<file path="config.mk">
export PLATFORM = asap7
export DESIGN_NAME = fetch_stage
export DESIGN_NICKNAME = d
export VERILOG_FILES = /design/src/rtl/fetch_stage.sv
export SDC_FILE = /design/constraint.sdc
export NUM_CORES = 1
export LEC_CHECK = 0
export BUFFER_PORTS_ARGS = -buffer_cell BUFx2_ASAP7_75t_R
export CORE_MARGIN = 1
export CORE_UTILIZATION = 48
export CORNER = BC
export DETAILED_ROUTE_END_ITERATION = 10
export PLACE_DENSITY_LB_ADDON = 0.25
export RECOVER_POWER = 50
export SLEW_MARGIN = 10
export SYNTH_ARGS = -nofsm -noshare
export SYNTH_HDL_FRONTEND = slang
export SYNTH_SLANG_ARGS = --single-unit
</file>
<file path="constraint.sdc">
# times in ps, capacitances in fF
create_clock -name clk_i -period 550 [get_ports clk_i]
set_clock_uncertainty 15 [all_clocks]
set_input_delay 0 -clock clk_i [delete_from_list [all_inputs] [get_ports clk_i]]
set_output_delay 0 -clock clk_i [all_outputs]
set_load 2 [all_outputs]
</file>
<file path="src/rtl/fetch_stage.sv">
// IF stage with IF/ID register: owns the PC, keeps at most one imem request in flight,
// parks a response in a one-entry skid while ID is stalled, and kills wrong-path fetches.
module fetch_stage #(
    parameter int unsigned         XLEN      = 32,
    parameter logic [XLEN-1:0]     RESET_PC  = '0,
    parameter logic [31:0]         NOP_INSTR = 32'h0000_0013
) (
    input  logic            clk_i,
    input  logic            rst_i,
    input  logic            stall_i,
    input  logic            redirect_valid_i,
    input  logic [XLEN-1:0] redirect_pc_i,
    output logic            imem_req_valid_o,
    output logic [XLEN-1:0] imem_req_addr_o,
    input  logic            imem_req_ready_i,
    input  logic            imem_resp_valid_i,
    input  logic [31:0]     imem_resp_data_i,
    output logic            if_id_valid_o,
    output logic [XLEN-1:0] if_id_pc_o,
    output logic [31:0]     if_id_instr_o,
    output logic [4:0]      if_id_rs1_addr_o,
    output logic [4:0]      if_id_rs2_addr_o
);

    typedef enum logic [1:0] {IDLE, WAIT, KILL} state_e;

    typedef struct packed {
        logic [XLEN-1:0] pc;
        logic [31:0]     instr;
    } fetch_t;

    state_e          state_q;
    logic [XLEN-1:0] pc_q, pc_d;
    logic [XLEN-1:0] req_pc_q, req_pc_d;
    logic            skid_valid_q, skid_valid_d;
    fetch_t          skid_q, skid_d;
    logic            if_id_valid_q, if_id_valid_d;
    fetch_t          if_id_q, if_id_d;

    logic resp_ok;
    logic req_valid;
    logic req_fire;

    // A response only counts while WAIT; in IDLE it is stale, in KILL it is wrong-path.
    assign resp_ok   = (state_q == WAIT) && imem_resp_valid_i;
    assign req_valid = !rst_i && !redirect_valid_i && !skid_valid_q &&
                       ((state_q == IDLE) || (resp_ok && !stall_i));
    assign req_fire  = req_valid && imem_req_ready_i;

    assign imem_req_valid_o = req_valid;
    assign imem_req_addr_o  = pc_q;

    assign if_id_valid_o    = if_id_valid_q;
    assign if_id_pc_o       = if_id_q.pc;
    assign if_id_instr_o    = if_id_q.instr;
    assign if_id_rs1_addr_o = if_id_q.instr[19:15];
    assign if_id_rs2_addr_o = if_id_q.instr[24:20];

    always_comb begin
        pc_d          = pc_q;
        req_pc_d      = req_pc_q;
        skid_valid_d  = skid_valid_q;
        skid_d        = skid_q;
        if_id_valid_d = if_id_valid_q;
        if_id_d       = if_id_q;

        if (redirect_valid_i) begin
            pc_d = redirect_pc_i;
        end else if (req_fire) begin
            pc_d = pc_q + XLEN'(4);
        end

        if (req_fire) begin
            req_pc_d = pc_q;
        end

        if (redirect_valid_i) begin
            skid_valid_d     = 1'b0;
            if_id_valid_d    = 1'b0;
            if_id_d.instr    = NOP_INSTR;
        end else if (stall_i) begin
            // IF/ID frozen; a returning fetch waits in the skid instead of being lost.
            if (resp_ok && !skid_valid_q) begin
                skid_valid_d = 1'b1;
                skid_d       = '{pc: req_pc_q, instr: imem_resp_data_i};
            end
        end else if (skid_valid_q) begin
            if_id_valid_d = 1'b1;
            if_id_d       = skid_q;
            skid_valid_d  = 1'b0;
        end else if (resp_ok) begin
            if_id_valid_d = 1'b1;
            if_id_d       = '{pc: req_pc_q, instr: imem_resp_data_i};
        end else begin
            if_id_valid_d = 1'b0;
            if_id_d.instr = NOP_INSTR;
        end
    end

    always_ff @(posedge clk_i or posedge rst_i) begin
        if (rst_i) begin
            state_q <= IDLE;
        end else begin
            unique case (state_q)
                IDLE: if (req_fire) state_q <= WAIT;
                WAIT: begin
                    if (imem_resp_valid_i) begin
                        state_q <= req_fire ? WAIT : IDLE;
                    end else if (redirect_valid_i) begin
                        state_q <= KILL;
                    end
                end
                KILL: if (imem_resp_valid_i) state_q <= IDLE;
                default: state_q <= IDLE;
            endcase
        end
    end

    always_ff @(posedge clk_i or posedge rst_i) begin
        if (rst_i) begin
            pc_q          <= RESET_PC;
            req_pc_q      <= '0;
            skid_valid_q  <= 1'b0;
            skid_q        <= '0;
            if_id_valid_q <= 1'b0;
            if_id_q       <= '{pc: '0, instr: NOP_INSTR};
        end else begin
            pc_q          <= pc_d;
            req_pc_q      <= req_pc_d;
            skid_valid_q  <= skid_valid_d;
            skid_q        <= skid_d;
            if_id_valid_q <= if_id_valid_d;
            if_id_q       <= if_id_d;
        end
    end

endmodule

</file>
==> results.md, run 1 <==
- CTS max path bufs: 2
- Ant diodes: 0
- Root buffer cell: BUFx4
- Capturing point of the worst reg2reg path: skid_q[56]
- Max_cap viols: 1
- I/O pins: roughly 180
- Compound-gate portion of the synthesized area: 0.2352
- DRT Wirelength: 3.598 mm
- CP max-delay cell: OR4x1
- # DRC: 0
- Fin Setup TNS: 0 ps
- Die width: slightly below 20 microns
- Netlist cell types: 33
- R2R setup slack: just over 100 ps
- Adder-Cell Fraction of Synth Area: 0
- Clk slew on worst S/H paths: around 16 ps
- Std-Cell Rows: between 60 and 70
- Failing checks: max-capacitance violations, max-slew violations
- Worst Hold End: imem_req_addr_o[12]
- Slew Limit Headroom: -0.4172
- Post-synthesis sequential area ratio: 0.5176
- Largest vdd supply drop: between 0.002 and 0.003 V
- Die height: 19.29 microns
- Register area: ~74 sq um
- Crit path required time: just under 600 ps
- Worst hold start: redirect_pc_i[12]
- Synth Flop Type: DFFASRHQNx1
- Post-synthesis async set-or-reset flop share: 1.000
- Crit path launch type: flop
- Initial Utilization: 0.4899
- GP Congestion: about 0.54
- Post-synthesis average cell area: between 0.1 and 0.15 sq um
- CP max FO: 82
- Share of cells above drive strength 1: 0.4858
- H-tree lvl count: 4
- Via count: around 12000
- Cells after Synth: slightly below 1000
- Post-layout min period: roughly 450 ps
- PortBufs: ~180
- TritonRoute pass-1 iters: 4
- Via density: ~6.6
- Lkg Pwr: between 90 and 100 nW
- DR WL M4: about 400 microns
- RSZ-0062 raised after global routing: no
- Commonest non-fill, non-tap cell in the layout: BUFx2
- Max Clock Freq: 2234 MHz
- Cell Area, Synth: 143.6 sq um
- GRT Max-Usage Layer: M2
- Die Area: approximately 370 sq um
- Slew Limit Fails: 124
- Hold depth: 7
- M3 usage: 0.2219
- Top delay family on crit path: simple AND/OR/NAND/NOR gates
- Post-synthesis xor/xnor area fraction: 0.007820
- Reg-to-Reg Start: state_q[1]
- Clk sink count: about 200
- Remaining Overflow, GRT: 0
- Post-CTS resize count: 0
- Fillcell total: 1392
- CP Capture Type: flop
- Largest family of logic cells by synthesized area: compound AO/OA/AOI/OAI gates
- Post CTS Setup Buffer Count: 0
- Fin nets: ~1800
- Commonest cells after routing, fill and taps aside: 602 x BUFx2, 196 x DFFASRHQNx1, 196 x TIEHIx1, 170 x INVx1, 132 x NAND2x1
- FF-to-FF path depth: 6
- Worst Path Arrival: just under 500 ps
- Slew @ Worst Pin: 453.5 ps
- Clock Latency Late Sink: around 65 ps
- First DRT Iteration DRCs: ~420
- Largest net degree at the start of global routing: roughly 120
- First-pass GRT wire length: around 5.2 mm
- Core area: between 200 and 300 sq um
- Final period util: 0.8140
- Run status: complete, but fails checks
- Area grow syn2layout: 38.90%
- M2 wire length: 1.250 mm
- DR WL M3: ~1.8 mm
- Setup violators final: 0
- GRT M2 Usage: 0.2581
- Ranking of synthesized cells by area: DFFASRHQNx1 52%, NAND2x1 8.0%, OA21x2 6.8%, INVx1 5.2%, AO21x1 3.9%
- Vias in the first global route: 10599
- Multi-input logic area: 55.80 sq um
- Synth warnings: 1
- TritonCTS clock tree: built
- Post-DRT Antenna Nets: 0
- Crit-path cells: INVx1 -> OR4x1 -> OR2x4 -> BUFx6f -> NAND2x1 -> OA21x2
- Critical Path Max Stage Delay: about 90 ps
- Gr usage total: 0.1095
- Post-synth top area cell: DFFASRHQNx1
- M4 Use GR: 0.03118
- TritonCTS Buffers: 17
- Final hold vios: 0
- Hold_buf cts: 290
- Total Power: roughly 0.0016 W
- WP buf/inv: 2
- Post-DP HPWL: 2.038 mm
- Min-Delay Path Class: input pin to flop
- PwrDens: slightly above 8000 mW/mm^2
- Simple logic cell fraction of the synthesized area: 0.1453
- #FFs+latches synth: 196
- Path type of the worst setup path: flop to flop
- Synth top area share: 0.5176
- WL/cell: 1.940 microns
-- how the worst max path moves through the flow --
| stage | startpoint | to | slack [ps] | depth (start not counted) |
|---|---|---|---|---|
| final | state_q[1] | skid_q[56] | 102 | 6 |
| after global routing | state_q[1] | skid_q[57] | 104 | 6 |
| after CTS | state_q[1] | skid_q[60] | 175 | 6 |
| after detailed placement | state_q[1] | skid_q[57] | 179 | 6 |
| after global placement | state_q[1] | skid_q[58] | 182 | 6 |
| after floorplan | rst_i | req_pc_q[0] | 157 | 6 |
-- worst min-delay path: stages --
cell and delay [ps]:
BUFx2 11, BUFx2 12, BUFx2 12, BUFx2 13, BUFx2 13, AO222x2 20, BUFx2 13
-- kinds of logic (layout without fill, tap and decap cells) --
kind of cell,after synthesis,in the layout
xor gates and xnor gates,7,7
buffers and inverters,250,809
and+or+nand+nor,227,227
AOI/OAI and AO/OA,294,294
DFF,196,196
other,1,196
-- layout make-up --
class                      instances  share of cell area
clock buffer                      23             0.02223
clock inverter                     9            0.004095
inverter                         171             0.03758
multi-input combinational        528              0.2798
sequential                       196              0.3726
tap                              126             0.01843
tie                              196             0.04300
timing repair buffer             606              0.2222
-- metrics by stage --
step | cell area [sq um] | cells | utilization | hold slack [ps] | setup WS, ps
after floorplan | 152.1 | 1170 | - | -20.97 | 156.6
after global placement | 163.5 | 1401 | 0.5580 | -2.155 | 181.7
after detailed placement | 163.5 | 1401 | 0.5580 | -1.657 | 179.2
after CTS | 189.9 | 1723 | 0.6481 | -55.20 | 175.0
after global routing | 199.4 | 1855 | 0.6805 | 1.099 | 103.9
final | 199.4 | 1855 | 0.6805 | 2.561 | 102.3
-- registers in the layout (all words and copies together), names as in the netlist --
signal	count
if_id_pc_o	32
if_id_valid_o	1
if_id_instr_o	32
imem_req_addr_o	32
req_pc_q	32
skid_valid_q	1
state_q	2
skid_q	64
-- cells in the mapped netlist, types with 3 or more instances --
master and instances:
AO32x1 7, BUFx3 5, NOR2x1 14, OA211x2 38
NOR3x1 3, AND2x2 15, OR3x1 14, OR5x1 7
XNOR2x2 7, OR2x2 10, AO22x1 5, AND3x1 3
OR4x1 15, INVx1 171, AND5x1 7, OA22x2 29
OAI22x1 29, NAND2x1 132, AO31x2 4, OA21x2 95
AO221x1 7, AO21x1 64, DFFASRHQNx1 196, AND4x1 6
BUFx2 72, AOI21x1 10
-- layer usage --
layer	share of wire	vias up
M2	0.35	6732
M3	0.51	945
M5	0.033	0
M6	0	0
M4	0.11	128
M1	-	4509
M7	0	-
-- report_power, final --
group	switching (W)	total (W)	internal (W)
combinational	0.000219	0.000485	0.000265
clock	0.000205	0.000438	0.000233
sequential	0.0000800	0.000708	0.000628
total	0.000505	0.00163	0.00113
No activity file was read; power rests on OpenSTA's default activity.
==> inputs of run 2 (changes only) <==
Clock period 550 ps to 424 ps, I/O delays scaled along.
==> run 2 against run 1 <==
  * The run still ends with max-capacitance violations, max-slew violations unresolved
  * Register-to-register slack worse by 19 ps
  * Fmax up 31%
  * Routed wire length down 2.4%
  * Cell count up 0.16%
  * Via count down 1.2%
  * Global-route usage down 0.28 points
==> results.md, run 2 (synthesis gave the netlist of run 1 again) <==
- Run status: complete, but fails checks
- Failing checks: max-capacitance violations, max-slew violations
- I/O pins: 178 (unchanged)
- Final period util: 0.8030 (-0.01091)
- Top delay family on crit path: buffers and inverters
- Final hold vios: 0 (unchanged)
- Commonest non-fill, non-tap cell in the layout: BUFx2
- DR WL M4: 407 microns (+3.0%)
- Pre-CTS setup slack: 117.1 ps (-62.10 ps)
- DR WL M3: 1.762 mm (-3.8%)
- Commonest cells after routing, fill and taps aside: 599 x BUFx2, 196 x DFFASRHQNx1, 196 x TIEHIx1, 170 x INVx1, 132 x NAND2x1
- Fin Setup TNS: 0 ps (unchanged)
- Slew Limit Fails: 140 (+13%)
- Lkg Pwr: 98.85 nW (+0.21%)
- Path type of the worst setup path: flop to flop
- Largest net degree at the start of global routing: 140 (+13%)
- Crit path launch type: flop
- Post CTS Setup Buffer Count: 0 (unchanged)
- Clock Latency Late Sink: 65 ps (about the same)
- Crit path required time: 458 ps (-126 ps)
- WL/cell: 1.890 microns (-2.6%)
- Critical Path Max Stage Delay: 59 ps (-31 ps)
- TritonCTS clock tree: built
- Slew @ Worst Pin: 447.4 ps (-6.107 ps)
- PwrDens: 10430 mW/mm^2 (+28%)
- Vias in the first global route: 10469 (-1.2%)
- PortBufs: 177 (unchanged)
- GP Congestion: 0.5404 (-0.18%)
- Std-Cell Rows: 63 (unchanged)
- Ant diodes: 0 (unchanged)
- CP max-delay cell: OR2x4
- # DRC: 0 (unchanged)
- FF-to-FF path depth: 8 (+2)
- Via count: 12161 (-1.2%)
- Hold depth: 6 (-1)
- Largest register FFs: 64 (unchanged)
- DRT Wirelength: 3.511 mm (-2.4%)
- Crit-path cells: INVx1 -> OR4x1 -> BUFx3 -> OR2x4 -> BUFx6f -> NAND2x1 -> OA21x2 -> BUFx2
- Minimum hold slack: 1.032 ps (-1.529 ps)
- CTS max path bufs: 2 (unchanged)
- Critical path depth: 8 (+2)
- Remaining Overflow, GRT: 0 (unchanged)
- Post-DP HPWL: 2.073 mm (+1.7%)
- TritonRoute pass-1 iters: 4 (unchanged)
- Clk sink count: 196 (unchanged)
- Post-DRT Antenna Nets: 0 (unchanged)
- Setup violators final: 0 (unchanged)
- Max Clock Freq: 2937 MHz (+31%)
- Most flops, register: skid_q
- CP max FO: 53 (-35%)
- Die Area: 372.2 sq um (unchanged)
- Root buffer cell: BUFx4
- Core area: 293.0 sq um (unchanged)
- First DRT Iteration DRCs: 400 (-5.4%)
- Clk slew on worst S/H paths: 16 ps (about the same)
- Die height: 19.29 microns (unchanged)
- M2 wire length: 1.232 mm (-1.4%)
- Total Power: 0.002088 W (+28%)
- Share of cells above drive strength 1: 0.4867 (+0.0008906)
- Area grow syn2layout: 39.50%
- Finished Core Util: 0.6834 (+0.002935)
- Fin nets: 1789 (+0.17%)
- Slew Limit Headroom: -0.3981 (+0.01908)
- CP Capture Type: flop
- Die width: 19.29 microns (unchanged)
- Initial Utilization: 0.4899 (unchanged)
- Largest vdd supply drop: 0.004495 V (+64%)
- Final worst slack: 83.51 ps (-18.81 ps)
- Fillcell total: 1375 (-1.2%)
- TritonCTS Buffers: 17 (unchanged)
- First-pass GRT wire length: 5.142 mm (-1.9%)
- Gr usage total: 0.1066 (-0.002823)
- Via density: 6.545 (-1.4%)
- WP buf/inv: 4 (+2)
- Min-Delay Path Class: input pin to flop
- Post-layout min period: 340.5 ps (-107.2 ps)
- Worst Path Arrival: 374 ps (-107 ps)
- H-tree lvl count: 4 (unchanged)
- Max_cap viols: 1 (unchanged)
- RSZ-0062 raised after global routing: no
run 2: cell count changes in the layout (fill, tap and decap cells not counted), sizes merged:
| cell | change |
|---|---|
| INV | +2 |
| BUF | -3 |
| CKINVDC | +4 |
run 2: power by group:
part / internal, W / switching (W)
registers: 0.000814 / 0.000103
logic: 0.000344 / 0.000287
clock network: 0.000249 / 0.000290
run 2: layout make-up:
class	instances	area, sq um	share of cell area
Clock buffer	17	3.368	0.01682
Multi-Input combinational cell	528	55.80	0.2786
Timing Repair Buffer	609	44.72	0.2233
Sequential cell	196	74.30	0.3710
Tie cell	196	8.573	0.04281
Tap cell	126	3.674	0.01835
Inverter	171	7.494	0.03742
Clock inverter	15	2.333	0.01165
run 2: per-stage QoR:
step / instance area (sq um) / cells
after floorplan: 152.1 / 1170
after CTS: 190.8 / 1727
after detailed placement: 164.0 / 1405
after global placement: 164.0 / 1405
after global routing: 200.3 / 1858
final: 200.3 / 1858
run 2: repair_timing:
action	in CTS	in global routing
endpoints found under the hold margin	163	58
hold buffers	290	131
gates resized for setup	0	0
run 2: layer usage:
metal / vias to the layer above / track usage / part of all wire
M2: 6533 / 0.2581 / 0.35
M7: - / 0 / 0
M6: 0 / 0 / 0
M5: 0 / 0.02603 / 0.031
M4: 135 / 0.02735 / 0.12
M3: 978 / 0.2132 / 0.50
M1: 4515 / - / -
run 2: tightest hold or removal path, stage by stage:
cell and delay, ps:
BUFx2 10, BUFx2 12, BUFx2 16, BUFx2 20
AO221x1 20, BUFx2 13
run 2: final timing paths:
path,slack [ps],end,from
max in group asynchronous,162,if_id_instr_o[0],rst_i
min reg2reg,24,if_id_valid_o,if_id_valid_o
max reg2reg,84,skid_q[22],state_q[1]
min in group asynchronous,40,state_q[0],rst_i
max,84,skid_q[22],state_q[1]
min,1,if_id_instr_o[0],stall_i
